$ cat src/rtl/alu16_seq_if.sv
// alu16_seq_if: operand/op drive and result/flag return between the 16-bit sequencer and the shared alu8.
// Sequencer uses the master modport; the alu8 side uses the slave modport.
`default_nettype none

interface alu16_seq_if;
  logic [7:0] alu_a;
  logic [7:0] alu_b;
  logic [3:0] alu_op;
  logic       alu_op7;
  logic       alu_c_in;
  logic [7:0] alu_out;
  logic       alu_c;
  logic       alu_z;
  logic       alu_n;
  logic       alu_v;

  modport master (
    output alu_a, alu_b, alu_op, alu_op7, alu_c_in,
    input  alu_out, alu_c, alu_z, alu_n, alu_v
  );

  modport slave (
    input  alu_a, alu_b, alu_op, alu_op7, alu_c_in,
    output alu_out, alu_c, alu_z, alu_n, alu_v
  );
endinterface

`default_nettype wire

$ cat src/rtl/alu16_seq.sv
// alu16_seq: runs 16-bit D ops (LDD/ADDD/SUBD/CMPD) as two chained byte passes on the shared alu8.
// Rev 1.0. Define ALU16_SEQ_MUL_EN to build op 4 = 8x8 unsigned MUL (shift-add on alu8).
`default_nettype none

module alu16_seq #(
  parameter int MUL_ITER = 8
) (
  input  logic        clock,
  input  logic        reset_n,
  input  logic        start,
  input  logic [2:0]  op16,
  input  logic [15:0] opnd_a,
  input  logic [15:0] opnd_b,
  input  logic [3:0]  cc_in,
  output logic        busy,
  output logic        done,
  output logic        wr_en,
  output logic        illegal,
  output logic [15:0] result_q,
  output logic [3:0]  cc_out,
  alu16_seq_if.master alu
);

  localparam logic [2:0] OP_LDD  = 3'd0;
  localparam logic [2:0] OP_ADDD = 3'd1;
  localparam logic [2:0] OP_SUBD = 3'd2;
  localparam logic [2:0] OP_CMPD = 3'd3;

  localparam logic [3:0] ALU_SUB = 4'h0;
  localparam logic [3:0] ALU_CMP = 4'h1;
  localparam logic [3:0] ALU_SBC = 4'h2;
  localparam logic [3:0] ALU_LD  = 4'h6;
  localparam logic [3:0] ALU_ADC = 4'h9;
  localparam logic [3:0] ALU_ADD = 4'hb;
  localparam logic [3:0] ALU_TST = 4'hd;

`ifdef ALU16_SEQ_MUL_EN
  localparam logic [2:0] OP_MUL = 3'd4;
  typedef enum logic [2:0] {ST_IDLE, ST_LO, ST_HI, ST_DONE, ST_MINIT, ST_MUL} state_t;
  logic [2:0] cnt_q, cnt_d;
`else
  typedef enum logic [1:0] {ST_IDLE, ST_LO, ST_HI, ST_DONE} state_t;
`endif

  state_t      state_q, state_d;
  logic [2:0]  op_q, op_d;
  logic [15:0] a_q, a_d, b_q, b_d;
  logic [3:0]  cc_q, cc_d;
  logic [7:0]  lo_q, lo_d, hi_q, hi_d;
  logic        carry_q, carry_d, zlo_q, zlo_d;
  logic        hn_q, hn_d, hz_q, hz_d, hv_q, hv_d, hc_q, hc_d;
  logic        done_q, done_d, wr_en_q, wr_en_d, illegal_q, illegal_d;
  logic [15:0] result_d;
  logic [3:0]  cc_out_q, cc_out_d;

  always_comb begin
    state_d   = state_q;
    op_d      = op_q;
    a_d       = a_q;
    b_d       = b_q;
    cc_d      = cc_q;
    lo_d      = lo_q;
    hi_d      = hi_q;
    carry_d   = carry_q;
    zlo_d     = zlo_q;
    hn_d      = hn_q;
    hz_d      = hz_q;
    hv_d      = hv_q;
    hc_d      = hc_q;
    done_d    = 1'b0;
    wr_en_d   = 1'b0;
    illegal_d = 1'b0;
    result_d  = result_q;
    cc_out_d  = cc_out_q;
`ifdef ALU16_SEQ_MUL_EN
    cnt_d     = cnt_q;
`endif
    // Idle drive is a tst of zero so the alu8 outputs stay quiet.
    alu.alu_a    = 8'h00;
    alu.alu_b    = 8'h00;
    alu.alu_op   = ALU_TST;
    alu.alu_op7  = 1'b0;
    alu.alu_c_in = 1'b0;

    case (state_q)
      ST_IDLE: begin
        if (start) begin
          op_d = op16;
          a_d  = opnd_a;
          b_d  = opnd_b;
          cc_d = cc_in;
          if (op16 <= OP_CMPD) begin
            state_d = ST_LO;
`ifdef ALU16_SEQ_MUL_EN
          end else if (op16 == OP_MUL) begin
            state_d = ST_MINIT;
`endif
          end else begin
            state_d = ST_DONE;
          end
        end
      end

      ST_LO: begin
        alu.alu_a   = a_q[7:0];
        alu.alu_b   = b_q[7:0];
        alu.alu_op7 = 1'b1;
        case (op_q)
          OP_LDD:  alu.alu_op = ALU_LD;
          OP_ADDD: alu.alu_op = ALU_ADD;
          OP_SUBD: alu.alu_op = ALU_SUB;
          default: alu.alu_op = ALU_CMP;
        endcase
        lo_d    = alu.alu_out;
        carry_d = alu.alu_c;
        zlo_d   = alu.alu_z;
        state_d = ST_HI;
      end

      ST_HI: begin
        alu.alu_a   = a_q[15:8];
        alu.alu_b   = b_q[15:8];
        alu.alu_op7 = 1'b1;
        case (op_q)
          OP_LDD: begin
            alu.alu_op   = ALU_LD;
            alu.alu_c_in = carry_q;
          end
          OP_ADDD: begin
            alu.alu_op   = ALU_ADC;
            alu.alu_c_in = carry_q;
          end
          default: begin
            // alu8 reports raw carry; sbc wants the low-byte borrow.
            alu.alu_op   = ALU_SBC;
            alu.alu_c_in = ~carry_q;
          end
        endcase
        hi_d    = alu.alu_out;
        hn_d    = alu.alu_n;
        hz_d    = alu.alu_z;
        hv_d    = alu.alu_v;
        hc_d    = alu.alu_c;
        state_d = ST_DONE;
      end

`ifdef ALU16_SEQ_MUL_EN
      ST_MINIT: begin
        hi_d    = 8'h00;
        lo_d    = b_q[7:0];
        cnt_d   = 3'd0;
        state_d = ST_MUL;
      end

      ST_MUL: begin
        alu.alu_a = hi_q;
        alu.alu_b = a_q[15:8];
        if (lo_q[0]) begin
          alu.alu_op  = ALU_ADD;
          alu.alu_op7 = 1'b1;
        end
        {hi_d, lo_d} = {alu.alu_c & lo_q[0], alu.alu_out, lo_q[7:1]};
        cnt_d = cnt_q + 3'd1;
        if (cnt_q == 3'(MUL_ITER - 1)) begin
          state_d = ST_DONE;
        end
      end
`endif

      default: begin
        done_d  = 1'b1;
        state_d = ST_IDLE;
        case (op_q)
          OP_LDD: begin
            wr_en_d  = 1'b1;
            result_d = {hi_q, lo_q};
            cc_out_d = {hn_q, zlo_q & hz_q, 1'b0, cc_q[0]};
          end
          OP_ADDD: begin
            wr_en_d  = 1'b1;
            result_d = {hi_q, lo_q};
            cc_out_d = {hn_q, zlo_q & hz_q, hv_q, hc_q};
          end
          OP_SUBD: begin
            wr_en_d  = 1'b1;
            result_d = {hi_q, lo_q};
            cc_out_d = {hn_q, zlo_q & hz_q, hv_q, ~hc_q};
          end
          OP_CMPD: begin
            cc_out_d = {hn_q, zlo_q & hz_q, hv_q, ~hc_q};
          end
`ifdef ALU16_SEQ_MUL_EN
          OP_MUL: begin
            wr_en_d  = 1'b1;
            result_d = {hi_q, lo_q};
            cc_out_d = {cc_q[3], ({hi_q, lo_q} == 16'h0000), cc_q[1], lo_q[7]};
          end
`endif
          default: begin
            illegal_d = 1'b1;
            cc_out_d  = cc_q;
          end
        endcase
      end
    endcase
  end

  always_ff @(posedge clock or negedge reset_n) begin
    if (!reset_n) begin
      state_q   <= ST_IDLE;
      op_q      <= 3'd0;
      a_q       <= 16'h0000;
      b_q       <= 16'h0000;
      cc_q      <= 4'h0;
      lo_q      <= 8'h00;
      hi_q      <= 8'h00;
      carry_q   <= 1'b0;
      zlo_q     <= 1'b0;
      hn_q      <= 1'b0;
      hz_q      <= 1'b0;
      hv_q      <= 1'b0;
      hc_q      <= 1'b0;
      done_q    <= 1'b0;
      wr_en_q   <= 1'b0;
      illegal_q <= 1'b0;
      result_q  <= 16'h0000;
      cc_out_q  <= 4'h0;
`ifdef ALU16_SEQ_MUL_EN
      cnt_q     <= 3'd0;
`endif
    end else begin
      state_q   <= state_d;
      op_q      <= op_d;
      a_q       <= a_d;
      b_q       <= b_d;
      cc_q      <= cc_d;
      lo_q      <= lo_d;
      hi_q      <= hi_d;
      carry_q   <= carry_d;
      zlo_q     <= zlo_d;
      hn_q      <= hn_d;
      hz_q      <= hz_d;
      hv_q      <= hv_d;
      hc_q      <= hc_d;
      done_q    <= done_d;
      wr_en_q   <= wr_en_d;
      illegal_q <= illegal_d;
      result_q  <= result_d;
      cc_out_q  <= cc_out_d;
`ifdef ALU16_SEQ_MUL_EN
      cnt_q     <= cnt_d;
`endif
    end
  end

  assign busy    = (state_q != ST_IDLE);
  assign done    = done_q;
  assign wr_en   = wr_en_q;
  assign illegal = illegal_q;
  assign cc_out  = cc_out_q;

endmodule

`default_nettype wire

$ cat src/flat_wrapper.sv
// flat-port wrapper written by rule: the top's interface ports become plain ports
module alu16_seq_flat 
#(
  parameter int MUL_ITER = 8
)
  (clock, reset_n, start, op16, opnd_a, opnd_b, cc_in, busy, done, wr_en, illegal, result_q, cc_out, alu_alu_a, alu_alu_b, alu_alu_op, alu_alu_op7, alu_alu_c_in, alu_alu_out, alu_alu_c, alu_alu_z, alu_alu_n, alu_alu_v);
  alu16_seq_if alu_i ();
  input  logic clock;
  input  logic reset_n;
  input  logic start;
  input  logic [2:0] op16;
  input  logic [15:0] opnd_a;
  input  logic [15:0] opnd_b;
  input  logic [3:0] cc_in;
  output logic busy;
  output logic done;
  output logic wr_en;
  output logic illegal;
  output logic [15:0] result_q;
  output logic [3:0] cc_out;
  output wire logic [$bits(alu_i.alu_a)-1:0] alu_alu_a;
  output wire logic [$bits(alu_i.alu_b)-1:0] alu_alu_b;
  output wire logic [$bits(alu_i.alu_op)-1:0] alu_alu_op;
  output wire logic [$bits(alu_i.alu_op7)-1:0] alu_alu_op7;
  output wire logic [$bits(alu_i.alu_c_in)-1:0] alu_alu_c_in;
  input wire logic [$bits(alu_i.alu_out)-1:0] alu_alu_out;
  input wire logic [$bits(alu_i.alu_c)-1:0] alu_alu_c;
  input wire logic [$bits(alu_i.alu_z)-1:0] alu_alu_z;
  input wire logic [$bits(alu_i.alu_n)-1:0] alu_alu_n;
  input wire logic [$bits(alu_i.alu_v)-1:0] alu_alu_v;
  assign alu_alu_a = alu_i.alu_a;
  assign alu_alu_b = alu_i.alu_b;
  assign alu_alu_op = alu_i.alu_op;
  assign alu_alu_op7 = alu_i.alu_op7;
  assign alu_alu_c_in = alu_i.alu_c_in;
  assign alu_i.alu_out = alu_alu_out;
  assign alu_i.alu_c = alu_alu_c;
  assign alu_i.alu_z = alu_alu_z;
  assign alu_i.alu_n = alu_alu_n;
  assign alu_i.alu_v = alu_alu_v;
  alu16_seq #(.MUL_ITER(MUL_ITER)) u_core (.clock(clock), .reset_n(reset_n), .start(start), .op16(op16), .opnd_a(opnd_a), .opnd_b(opnd_b), .cc_in(cc_in), .busy(busy), .done(done), .wr_en(wr_en), .illegal(illegal), .result_q(result_q), .cc_out(cc_out), .alu(alu_i));
endmodule
$ cat config.mk
export PLATFORM = asap7
export DESIGN_NAME = alu16_seq_flat
export DESIGN_NICKNAME = d
export VERILOG_FILES = /design/src/rtl/alu16_seq_if.sv /design/src/rtl/alu16_seq.sv /design/src/flat_wrapper.sv
export SDC_FILE = /design/constraint.sdc
export NUM_CORES = 1
export LEC_CHECK = 0
export BUFFER_PORTS_ARGS = -buffer_cell BUFx3_ASAP7_75t_R
export CAP_MARGIN = 20
export CORE_ASPECT_RATIO = 1.1
export CORE_MARGIN = 1.2
export CORE_UTILIZATION = 29
export CORNER = TC
export CTS_CLUSTER_DIAMETER = 20
export DETAILED_ROUTE_END_ITERATION = 16
export PLACE_DENSITY_LB_ADDON = 0.08
export SLEW_MARGIN = 20
export SYNTH_ARGS = -nofsm -noshare
export SYNTH_HDL_FRONTEND = slang
export SYNTH_SLANG_ARGS = --single-unit
$ cat constraint.sdc
# times in ps, capacitances in fF
create_clock -name clock -period 310 [get_ports clock]
set_input_delay 15.5 -clock clock [delete_from_list [all_inputs] [get_ports clock]]
set_output_delay 15.5 -clock clock [all_outputs]
set_load 3 [all_outputs]
======== Word-level counts from Yosys, hierarchy flattened ========
Cells that the tools add are included.
word-level totals
  flip-flop bits (word level) ............. 86
  input bits .............................. 54
  output and inout bits ................... 46
  word-level logic and storage cells ...... 57
cells by class
  order comparisons ....................... 1
  eq/ne operators ......................... 6
  muxes and demuxes ....................... 17
  bitwise gates (word level) .............. 4
  reduce and logical (&&, ||, !) cells .... 11
operator list
  kind                                                            count
  case mux 8 bit (2 select lines)                                 2
  case mux 4 bit (3 select lines)                                 2
  case mux 4 bit (2 select lines)                                 2
  two-way mux 1 bit                                               8
  equality test 3 x 2 -> 1 bit, second input constant             2
  case mux 2 bit (3 select lines)                                 1
  OR reduction 2 bit                                              3
  OR reduction 3 bit                                              2
  two-way mux 2 bit                                               2
  AND reduction 2 bit                                             2
  OR reduction 4 bit                                              1
  equality test 3 x 1 -> 1 bit, second input constant             1
  less-or-equal comparator 3 x 2 -> 1 bit, second input constant  1
  zero test 3 bit                                                 1
  NOT 1 bit                                                       3
  equality test 2 x 1 -> 1 bit, second input constant             1
  equality test 2 bit, second input constant                      1
  zero test 2 bit                                                 1
  != test 2 bit, second input constant                            1
  nonzero test 2 bit                                              1
  bitwise AND 1 bit                                               1

======== Depth between registers and ports, before layout ========
Gate-level depths: netlist (run 1).
  depth after elaboration ................. 4
  gate-level depth with buffers ........... 8
  depth with buffers taken out ............ 5

======== Least setup slack after synthesis (run 1) ========
No wires, ideal clock.
  kind .................................... reg2reg
  start ................................... register u_core.state_q[1]
  end ..................................... register u_core.result_q[12]
  setup time .............................. 18.9 ps
  arrival ................................. 231.0 ps
  required time ........................... 291.1 ps
  slack ................................... 60.2 ps
  cell stages (with the launch flop) ...... 8
  path buffers ............................ 2
  period minus slack after synthesis ...... 249.8 ps
  path through ............................ DFFASRHQNx1 > OR2x6 > INVx5 > OA211x2 > BUFx6f > BUFx6f > NAND2x1 > OA21x2
between the ends
  word-level cells in the longest chain between the ends .. 4
  elaborated cells on any way between the ends .. 6
  classes of those cells .................. eq/ne: 2; bitwise: 1; reduce/logical: 3
RTL lines
  element                                               line              source
  from (decl)                                           alu16_seq.sv:45   state_t state_q, state_d;
  from (signal assigned)                                alu16_seq.sv:232  state_q <= state_d;
  equality test 2 x 1 -> 1 bit (tied with other cells)  alu16_seq.sv:85   case (state_q)
  OR reduction 3 bit (no line) *                        n/a
  NOT 1 bit (no line) *                                 n/a
  AND reduction 2 bit (no line) *                       n/a
  to (signal assigned)                                  alu16_seq.sv:248  result_q <= result_d;
  to (decl)                                             alu16_seq.sv:19   output logic [15:0] result_q,
Mark *: on every way between the ends. The rest lies on a longest branch, timed or not.
A chain may end at the register's enable or synchronous reset.

======== Worst setup path in the final report (run 1) ========
  start ................................... register u_core.state_q[0]
  end ..................................... output port alu_alu_a[7]
between the ends
  word-level cells in the longest chain between the ends .. 2
  elaborated cells on any way between the ends .. 3
  classes of those cells .................. eq/ne: 2; mux: 1
RTL lines
  element                                                              line                source
  equality test 2 bit or equality test 2 x 1 -> 1 bit (tied branches)  alu16_seq.sv:85
  case mux 8 bit (2 select lines) *                                    alu16_seq.sv:85
  to (decl)                                                            flat_wrapper.sv:21  output wire logic [$bits(alu_i.alu_a)-1:0] alu_alu_a;
Marked as above.

==> impl_metrics.env, run 1 <==
export IMPL_synth_cell_area_sq_um=56.2
export IMPL_fp_dieW_um=15.7
export IMPL_min_period_over_period_pct=95.6
export IMPL_cts_root_buf="BUFx4"
export IMPL_endpoint_kind="output port"
export IMPL_relSlewSlack_pct=59.8
export IMPL_portBuffers=99
export IMPL_rrSetupSlack_ps=36
export IMPL_row_count=53
export IMPL_crit_fanout=15
export IMPL_setup_viol=0
export IMPL_synth_comb_area_leader="compound AO/OA/AOI/OAI gates"
export IMPL_area_delta_synth_final_pct=47.9
export IMPL_fin_hold_ws_ps=1.31
export IMPL_synth_xor_area_share_pct=0.571
export IMPL_maxCapViolCount=0
export IMPL_path_cells="BUFx3 > NAND2x1 > BUFx6f > OAI22x1 > BUFx3"
export IMPL_initial_utilization_pct=29.8
export IMPL_required_ps=295
export IMPL_fillerInstances=1025
export IMPL_worst_pin_slew_ps=129
export IMPL_dr_first_iter_drc_count=90
export IMPL_crit_path_start="u_core.state_q[0]$_DFFE_PN0P_"
export IMPL_cts_htree_levels=3
export IMPL_rr_endpoint="u_core.result_q[14]$_DFFE_PN0P_"
export IMPL_layout_drive_gt1_share_pct=45.7
export IMPL_busiest_layer="M2"
export IMPL_cts_sinks=86
export IMPL_vias=4245
export IMPL_power_leakage_nw=56.7
export IMPL_grt_pass1_vias=4335
export IMPL_drv_slew=0
export IMPL_grtUsagem2_pct=12.8
export IMPL_wl_per_cell_um=1.60
export IMPL_fin_nets=733
export IMPL_power_density_mw_per_mm2=22800
export IMPL_design_core_area_sq_um=189
export IMPL_overflow=0
export IMPL_slowest_delay_ps=73
export IMPL_place_hpwl_um=839
export IMPL_stdcell_count=787
export IMPL_worstSkewPairLatency_ps=64
export IMPL_vias_per_cell=5.39
export IMPL_grtUsageTotal_pct=6.06
export IMPL_gp_congestion=0.528
export IMPL_wl_um=1260
export IMPL_diodes=0
export IMPL_status="finished clean"
export IMPL_synth_distinct_cells=24
export IMPL_crit_path_start_kind="register"
export IMPL_cts_tree="done"
export IMPL_critPathKind="register to output port"
export IMPL_ys_ff_latch=86
export IMPL_synth_compound_area_share_pct=20.1
export IMPL_design_die_area_sq_um=266
export IMPL_critPathTopFamily="buffers and inverters"
export IMPL_post_route_util_pct=44.1
export IMPL_drc=0
export IMPL_hold_class="input port to async pin"
export IMPL_synth_fa_ha_area_share_pct=0
export IMPL_r2r_start="u_core.state_q[0]$_DFFE_PN0P_"
export IMPL_ant_nets=0
export IMPL_clockBufferDepth=2
export IMPL_critPathBufInv=3
export IMPL_grtUsagem3_pct=12.2
export IMPL_vdd_drop_max_mv=4.60
export IMPL_grt_max_degree=68
export IMPL_synth_simple_area_share_pct=15.0
export IMPL_dp_cells=624
export IMPL_cts_buffers=9
export IMPL_syn_avg_cell_area_sq_um=0.161
export IMPL_grt_use_m4_pct=2.24
export IMPL_clk_pin_slew_ps=24
export IMPL_first_pass_iters=3
export IMPL_final_common_cell="BUFx2"
export IMPL_reg2regPathDepth=7
export IMPL_critPathArrivalTime_ps=281
export IMPL_crit_top_cell="BUFx3"
export IMPL_fin_skew_ps=3.38
export IMPL_crit_slowest_cell="DFFASRHQNx1"
export IMPL_max_freq_mhz=3370
export IMPL_syn_instance_count=348
export IMPL_dieHeight_um=17.0
export IMPL_yosysSeqAreaShare_pct=58.0
export IMPL_final_cell_mix="BUFx2, BUFx3, DFFASRHQNx1, TIEHIx1, AO21x1"
export IMPL_hold_viol=0
export IMPL_num_io_pins=100
export IMPL_yosys_warnings=1
export IMPL_period_needed_ps=296
export IMPL_grt_pass1_wl_um=2070
[sequential cells by signal, summed over array words and instances (netlist names), 2 cells and up]
signal           count
u_core.state_q       2
u_core.result_q     16
u_core.op_q          3
u_core.cc_out        4
u_core.lo_q          8
u_core.a_q          16
u_core.b_q          16
u_core.cc_q          4
u_core.hi_q          8
[area by class of cell]
type | instances | area (sq um) | area share, %
Timing Repair Buffer | 257 | 20.7 | 24.9
Clock buffer | 12 | 1.37 | 1.65
Tie cell | 86 | 3.76 | 4.53
Inverter | 31 | 1.41 | 1.70
Tap cell | 106 | 3.09 | 3.72
Multi-Input combinational cell | 208 | 20.1 | 24.2
Clock inverter | 1 | 0.0729 | 0.0878
Sequential cell | 86 | 32.6 | 39.2
[metal layers]
layer	share of wire, %	routed length, um	vias to the layer above
M7	0	0	-
M6	0	0	0
M5	3.9	49	0
M4	6.5	82	55
M3	48	605	166
M2	41	518	2320
M1	-	-	1704
[how the worst max path moves through the flow]
stage,endpoint,slack (ps),cells after the start
global route,alu_alu_a[7],-0.3,5
global placement,u_core.result_q[12]$_DFFE_PN0P_,49,6
finish,alu_alu_a[7],14,5
floorplan,u_core.result_q[12]$_DFFE_PN0P_,60,7
detailed placement,u_core.result_q[12]$_DFFE_PN0P_,45,6
CTS,alu_alu_op[0],1,5
[where the power goes]
group          switching [mW]  internal, mW  leakage, nW
clock network           0.105        0.0811         1.76
logic                   0.488         0.531         40.0
registers               0.122         0.565         14.9
total                   0.715          1.18         56.7
[cells by family (layout without fill, tap and decap cells)]
kind of cell	after synthesis	count (layout)
compound gates	111	111
xor+xnor	2	2
buf+inv	53	301
flops	86	86
other cells	1	86
simple gates	95	95
[cell usage after synthesis]
| cell type | n | area share [%] |
|---|---|---|
| AND2x2 | 10 | 1.6 |
| AND3x1 | 1 | 0.16 |
| AO21x1 | 64 | 10 |
| AO32x1 | 2 | 0.42 |
| AOI21x1 | 2 | 0.42 |
| AOI22x1 | 1 | 0.26 |
| BUFx12f | 1 | 0.47 |
| BUFx2 | 15 | 1.9 |
| BUFx3 | 2 | 0.31 |
| BUFx6f | 4 | 1.0 |
| DFFASRHQNx1 | 86 | 58 |
| INVx1 | 30 | 2.3 |
| INVx5 | 1 | 0.18 |
| NAND2x1 | 25 | 3.9 |
| NOR2x1 | 55 | 8.6 |
| OA211x2 | 4 | 0.83 |
| OA21x2 | 21 | 3.8 |
| OAI21x1 | 1 | 0.21 |
| OAI22x1 | 16 | 4.2 |
| OR2x2 | 2 | 0.31 |
| OR2x6 | 1 | 0.31 |
| OR3x1 | 1 | 0.16 |
| TIEHIx1 | 1 | 0.078 |
| XNOR2x2 | 2 | 0.57 |
[what timing repair did]
action	4_1_cts	5_1_grt
setup buffers	5	2
endpoints found under the setup margin	18	9
hold buffers	130	13
hold endpoints to repair	82	10
gates resized for setup	1	2
[through the flow]
stage / area, sq um / setup WS, ps / total power, mW / setup TNS, ps
detailed placement: 70.5 / 45.2 / 1.60 / 0
global route: 83.1 / -0.313 / 1.98 / -0.313
CTS: 81.9 / 1.36 / 1.90 / 0
finish: 83.1 / 13.6 / 1.89 / 0
floorplan: 59.9 / 60.2 / 1.38 / 0
global placement: 70.5 / 49.0 / 1.60 / 0
[worst min-delay path, delay by kind of cell]
kind | cells | cell delay [ps]
buffers and inverters | 4 | 87
(Power assumes the default switching activity.)
==> run 2, diff against run 1 <==
==> constraint.sdc (replaced) <==
# times in ps, capacitances in fF
create_clock -name clock -period 290 [get_ports clock]
set_input_delay 14.5 -clock clock [delete_from_list [all_inputs] [get_ports clock]]
set_output_delay 14.5 -clock clock [all_outputs]
set_load 3 [all_outputs]
==> run 2 against run 1 <==
- sequential power increased by 6.4%
- critical path depth is the same
- cell count grew 3.0%
- largest cell class unchanged
- sequential cell count unchanged
- worst setup slack worse by 0.33 ps
- routed wire length rose by 1.8%
- worst hold slack improved by 2.8 ps
==> impl_metrics.env, run 2 (synthesized netlist as in run 1, its figures left out) <==
export IMPL_setup_viol=0
export IMPL_dr_first_iter_drc_count=97
export IMPL_power_frac_clock_pct=10.1
export IMPL_relSlewSlack_pct=67.0
export IMPL_layout_drive_gt1_share_pct=47.8
export IMPL_slowest_delay_ps=64
export IMPL_vias_per_cell=5.45
export IMPL_final_common_cell="BUFx2"
export IMPL_dieHeight_um=17.0
export IMPL_num_io_pins=100
export IMPL_vias=4417
export IMPL_cts_tree="done"
export IMPL_wl_um=1280
export IMPL_maxCapViolCount=0
export IMPL_seq_power_share_pct=34.9
export IMPL_cts_htree_levels=3
export IMPL_first_pass_iters=3
export IMPL_gp_congestion=0.540
export IMPL_cts_sinks=86
export IMPL_cts_root_buf="BUFx4"
export IMPL_period_needed_ps=277
export IMPL_endpoint_kind="output port"
export IMPL_wl_per_cell_um=1.58
export IMPL_critPathArrivalTime_ps=262
export IMPL_r2r_start="u_core.state_q[1]$_DFFE_PN0P_"
export IMPL_power_density_mw_per_mm2=24600
export IMPL_hold_viol=0
export IMPL_worstSkewPairLatency_ps=64
export IMPL_switchingPower_uw=782
export IMPL_critPathKind="register to output port"
export IMPL_status="finished clean"
export IMPL_design_die_area_sq_um=266
export IMPL_area_delta_synth_final_pct=51.6
export IMPL_grt_pass1_vias=4244
export IMPL_vdd_drop_max_mv=4.99
export IMPL_p_int_mw=1.31
export IMPL_cts_buffers=9
export IMPL_crit_top_cell="BUFx3"
export IMPL_fin_nets=755
export IMPL_tns_ps=0
export IMPL_crit_slowest_cell="DFFASRHQNx1"
export IMPL_max_freq_mhz=3610
export IMPL_min_from="alu_alu_out[0]"
export IMPL_clk_pin_slew_ps=25
export IMPL_grt_pass1_wl_um=2050
export IMPL_fin_skew_ps=3.99
export IMPL_initial_utilization_pct=29.8
export IMPL_finalPower_mw=2.09
export IMPL_crit_fanout=8
export IMPL_portBuffers=99
export IMPL_power_leakage_nw=59.3
export IMPL_ant_nets=0
export IMPL_crit_path_start="u_core.state_q[0]$_DFFE_PN0P_"
export IMPL_hold_class="input port to register"
export IMPL_drc=0
export IMPL_m2_length_um=527
export IMPL_drv_slew=0
export IMPL_dr_wl_m4_um=88
export IMPL_final_cell_mix="BUFx2, BUFx3, DFFASRHQNx1, TIEHIx1, AO21x1"
export IMPL_fillerInstances=1031
export IMPL_worst_pin_slew_ps=105
export IMPL_grt_max_degree=51
export IMPL_diodes=0
export IMPL_clockBufferDepth=2
export IMPL_combPwrFrac_pct=54.9
export IMPL_rsz0062_at_grt="true"
export IMPL_reg_largest_list="u_core.a_q (16), u_core.b_q (16), u_core.result_q (16)"
export IMPL_min_period_over_period_pct=95.4
export IMPL_required_ps=276
export IMPL_crit_path_start_kind="register"
export IMPL_power_switching_share_pct=37.3
export IMPL_overflow=0
export IMPL_row_count=53
export IMPL_design_core_area_sq_um=189
export IMPL_grtUsageTotal_pct=6.09
export IMPL_fp_dieW_um=15.7
export IMPL_place_hpwl_um=867
export IMPL_path_cells="BUFx3 > NAND2x1 > BUFx3 > AO32x1 > BUFx3"
export IMPL_route_m3_wl_um=614
[run 2: repair_timing]
action | in CTS | in global routing
setup buffers | 4 | 4
cloned | 0 | 1
pin swaps | 0 | 2
endpoints found under the hold margin | 86 | 23
gates resized for setup | 6 | 5
hold buffers | 130 | 29
endpoints found under the setup margin | 22 | 21
[run 2: cell type report]
class / instances / area [sq um] / area share [%]
flip-flops and latches: 86 / 32.6 / 38.3
repair buffers: 279 / 22.4 / 26.3
multi-input cells: 208 / 20.2 / 23.7
tie cells: 86 / 3.76 / 4.42
well taps: 106 / 3.09 / 3.63
clock buffers: 13 / 1.47 / 1.73
inverters: 31 / 1.43 / 1.68
clock inverters: 2 / 0.175 / 0.205
[run 2: through the flow]
| stage | setup WS [ps] | util, % | instance area (sq um) | std cells | hold WS [ps] |
|---|---|---|---|---|---|
| detailed placement | 31.1 | 37.6 | 70.8 | 628 | 23.9 |
| finish | 13.3 | 45.2 | 85.2 | 811 | 4.10 |
| global route | -0.988 | 45.2 | 85.2 | 811 | -0.00578 |
| CTS | 0.0404 | 43.7 | 82.5 | 777 | -34.9 |
| global placement | 34.7 | 37.6 | 70.8 | 628 | 23.6 |
| floorplan | 40.2 | - | 59.9 | 433 | -6.66 |
[run 2: worst paths after layout]
check	cells past startpoint	slack, ps	end
max	5	13	alu_alu_op[2]
min	4	4	u_core.lo_q[0]$_DFFE_PN0P_
max reg2reg	7	18	u_core.a_q[5]$_DFFE_PN0P_
min reg2reg	1	60	u_core.cc_out[2]$_DFFE_PN0N_
max in group asynchronous	5	237	u_core.cc_out[3]$_DFFE_PN0N_
min in group asynchronous	5	10	u_core.result_q[8]$_DFFE_PN0P_
[run 2: critical path, delay by kind of cell (launching register included)]
| kind | cells | cell delay, ps |
|---|---|---|
| buffers and inverters | 3 | 84 |
| DFF | 1 | 64 |
| AOI/OAI and AO/OA | 1 | 33 |
| and+or+nand+nor | 1 | 16 |
[run 2: power by group through the flow]
stage / clock [mW] / combinational [mW] / sequential, mW
5_1_grt: 0.228 / 1.22 / 0.742
3_5_place_dp: 0 / 0.971 / 0.751
3_3_place_gp: 0 / 0.970 / 0.751
6_report: 0.213 / 1.15 / 0.731
2_1_floorplan: 0 / 0.746 / 0.731
4_1_cts: 0.218 / 1.12 / 0.734
[run 2: per-layer routing]
metal  share of wire (%)  vias up  GRT usage, %
M2                    41     2426          13.5
M1                     -     1750             -
M7                     0        -             0
M5                   3.8        0          2.28
M4                   6.9       59          2.20
M3                    48      182          11.9
M6                     0        0             0
==> run 3, diff against run 2 <==
--- a/config.mk
+++ b/config.mk
@@ -13,7 +13,9 @@
 export CORNER = TC
 export CTS_CLUSTER_DIAMETER = 20
 export DETAILED_ROUTE_END_ITERATION = 16
+export GPL_TIMING_DRIVEN = 0
 export PLACE_DENSITY_LB_ADDON = 0.08
+export RECOVER_POWER = 25
 export SLEW_MARGIN = 20
 export SYNTH_ARGS = -nofsm -noshare
 export SYNTH_HDL_FRONTEND = slang
==> run 3 against run 2 <==
- fmax increased by 0.36%
- via count increased by 3.8%
- die area unchanged
- sequential share of layout area decreased by 0.85 points
- non-clock buffer count increased by 19
- design area increased by 2.3%
- total power increased by 3.7%
- global-route usage increased by 0.53 points
- register-to-register slack about the same
- first-iteration DRC count decreased by 6.2%
- routed wire length increased by 10%
==> impl_metrics.env, run 3 (synthesized netlist as in run 1, its figures left out) <==
export IMPL_path_cells="NAND2x2 > XNOR2x2 > AND2x2 > BUFx3"
export IMPL_overflow=0
export IMPL_num_io_pins=100
export IMPL_wl_um=1410
export IMPL_worst_pin_slew_ps=152
export IMPL_r2r_start="u_core.state_q[1]$_DFFE_PN0P_"
export IMPL_max_freq_mhz=3630
export IMPL_power_frac_clock_pct=9.9
export IMPL_crit_fanout=7
export IMPL_setup_viol=0
export IMPL_power_leakage_nw=62.0
export IMPL_required_ps=276
export IMPL_vdd_drop_max_mv=5.24
export IMPL_grt_max_degree=32
export IMPL_grt_pass1_wl_um=2210
export IMPL_multi_input_area_sq_um=20.3
export IMPL_fp_dieW_um=15.7
export IMPL_critPathBufInv=1
export IMPL_cts_tree="done"
export IMPL_period_needed_ps=276
export IMPL_seq_power_share_pct=33.7
export IMPL_gp_congestion=0.519
export IMPL_final_common_cell="BUFx2"
export IMPL_grt_pass1_vias=4407
export IMPL_holdPathEnd="u_core.carry_q$_DFFE_PN0P_"
export IMPL_wl_per_cell_um=1.70
export IMPL_clk_pin_slew_ps=27
export IMPL_combPwrFrac_pct=56.4
export IMPL_design_core_area_sq_um=189
export IMPL_drc=0
export IMPL_critPathTopFamily="flip-flops"
export IMPL_switchingPower_uw=820
export IMPL_portBuffers=99
export IMPL_first_pass_iters=4
export IMPL_reg2regPathDepth=8
export IMPL_rr_endpoint="u_core.result_q[10]$_DFFE_PN0P_"
export IMPL_cts_sinks=86
export IMPL_worstSkewPairLatency_ps=66
export IMPL_p_int_mw=1.35
export IMPL_row_count=53
export IMPL_seq_area_sq_um=32.6
export IMPL_initial_utilization_pct=29.8
export IMPL_layout_drive_gt1_share_pct=49.7
export IMPL_fillerInstances=1027
export IMPL_endpoint_kind="output port"
export IMPL_hold_depth=4
export IMPL_slowest_delay_ps=89
export IMPL_dieHeight_um=17.0
export IMPL_tns_ps=0
export IMPL_vias_per_cell=5.52
export IMPL_rsz0062_at_grt="false"
export IMPL_maxCapViolCount=0
export IMPL_design_die_area_sq_um=266
export IMPL_cts_root_buf="BUFx4"
export IMPL_area_delta_synth_final_pct=55.1
export IMPL_fin_nets=774
export IMPL_crit_path_start_kind="register"
export IMPL_rrSetupSlack_ps=19
export IMPL_cts_htree_levels=3
export IMPL_drv_slew=0
export IMPL_hold_viol=0
export IMPL_min_period_over_period_pct=95.1
export IMPL_grtUsageTotal_pct=6.61
export IMPL_fin_skew_ps=3.77
export IMPL_reg_largest_list="u_core.a_q (16), u_core.b_q (16), u_core.result_q (16)"
export IMPL_crit_slowest_cell="DFFASRHQNx1"
export IMPL_finalPower_mw=2.17
export IMPL_power_switching_share_pct=37.8
export IMPL_status="finished clean"
export IMPL_hold_class="input port to register"
export IMPL_ant_nets=0
export IMPL_power_density_mw_per_mm2=24900
export IMPL_critPathKind="register to output port"
export IMPL_relSlewSlack_pct=52.6
export IMPL_min_from="alu_alu_c"
export IMPL_vias=4586
export IMPL_diodes=0
export IMPL_dr_first_iter_drc_count=91
export IMPL_critPathArrivalTime_ps=261
export IMPL_final_cell_mix="BUFx2, BUFx3, DFFASRHQNx1, TIEHIx1, AO21x1"
export IMPL_cts_buffers=9
export IMPL_clockBufferDepth=2
export IMPL_place_hpwl_um=976
[run 3: stage by stage]
stage	instance area [sq um]	cells	setup slack (ps)	utilization, %	hold WS [ps]
floorplan	59.9	433	40.2	-	-6.66
global placement	71.6	638	2.12	38.0	37.8
detailed placement	72.3	640	3.10	38.3	28.3
CTS	84.9	796	1.83	45.0	-35.8
global route	87.1	831	3.16	46.2	-0.515
finish	87.1	831	14.3	46.2	3.10
[run 3: power by group through the flow]
stage                     Combinational [mW]  Sequential, mW  Clock, mW
after floorplan                        0.746           0.731          0
after global placement                  1.01           0.746          0
after detailed placement                1.02           0.747          0
after CTS                               1.20           0.734      0.218
after global routing                    1.29           0.745      0.230
final                                   1.22           0.732      0.215
[run 3: worst reg2reg max path: cells and delay by family (launching register included)]
kind                   cells  stage delay [ps]
DFF                        1               70
buffers and inverters      4               85
AOI/OAI and AO/OA          2               61
and+or+nand+nor            2               40
[run 3: metal layers]
layer / global-route usage [%] / vias up / wire length [um]
M7: 0 / - / 0
M6: 0 / 0 / 0
M5: 2.28 / 0 / 53
M4: 2.14 / 59 / 97
M3: 13.8 / 197 / 703
M2: 14.0 / 2541 / 557
M1: - / 1789 / -
[run 3: layout make-up]
| class | instances | area share, % |
|---|---|---|
| Multi-Input combinational cell | 208 | 23.3 |
| Buffer | 21 | 2.75 |
| Inverter | 31 | 1.66 |
| Timing Repair Buffer | 277 | 25.1 |
| Clock buffer | 11 | 1.46 |
| Tie cell | 86 | 4.32 |
| Sequential cell | 86 | 37.4 |
| Tap cell | 106 | 3.55 |
| Clock inverter | 5 | 0.452 |
[run 3: worst max-delay path by stage]
stage	startpoint	to	slack (ps)	cells after the start
CTS	u_core.state_q[0]$_DFFE_PN0P_	alu_alu_op[1]	2	6
global placement	u_core.state_q[1]$_DFFE_PN0P_	alu_alu_a[2]	2	5
floorplan	u_core.state_q[1]$_DFFE_PN0P_	u_core.result_q[12]$_DFFE_PN0P_	40	7
detailed placement	u_core.state_q[1]$_DFFE_PN0P_	alu_alu_a[2]	3	5
global route	u_core.state_q[1]$_DFFE_PN0P_	alu_alu_op[1]	3	5
finish	u_core.op_q[1]$_DFFE_PN0P_	alu_alu_c_in	14	4
[run 3: what timing repair did]
| item | CTS | global route |
|---|---|---|
| hold endpoints to repair | 90 | 17 |
| hold buffers | 134 | 29 |
| endpoints found under the setup margin | 22 | 5 |
| resized for setup | 19 | 3 |
| pin swaps | 2 | 1 |
| setup buffers | 7 | 6 |
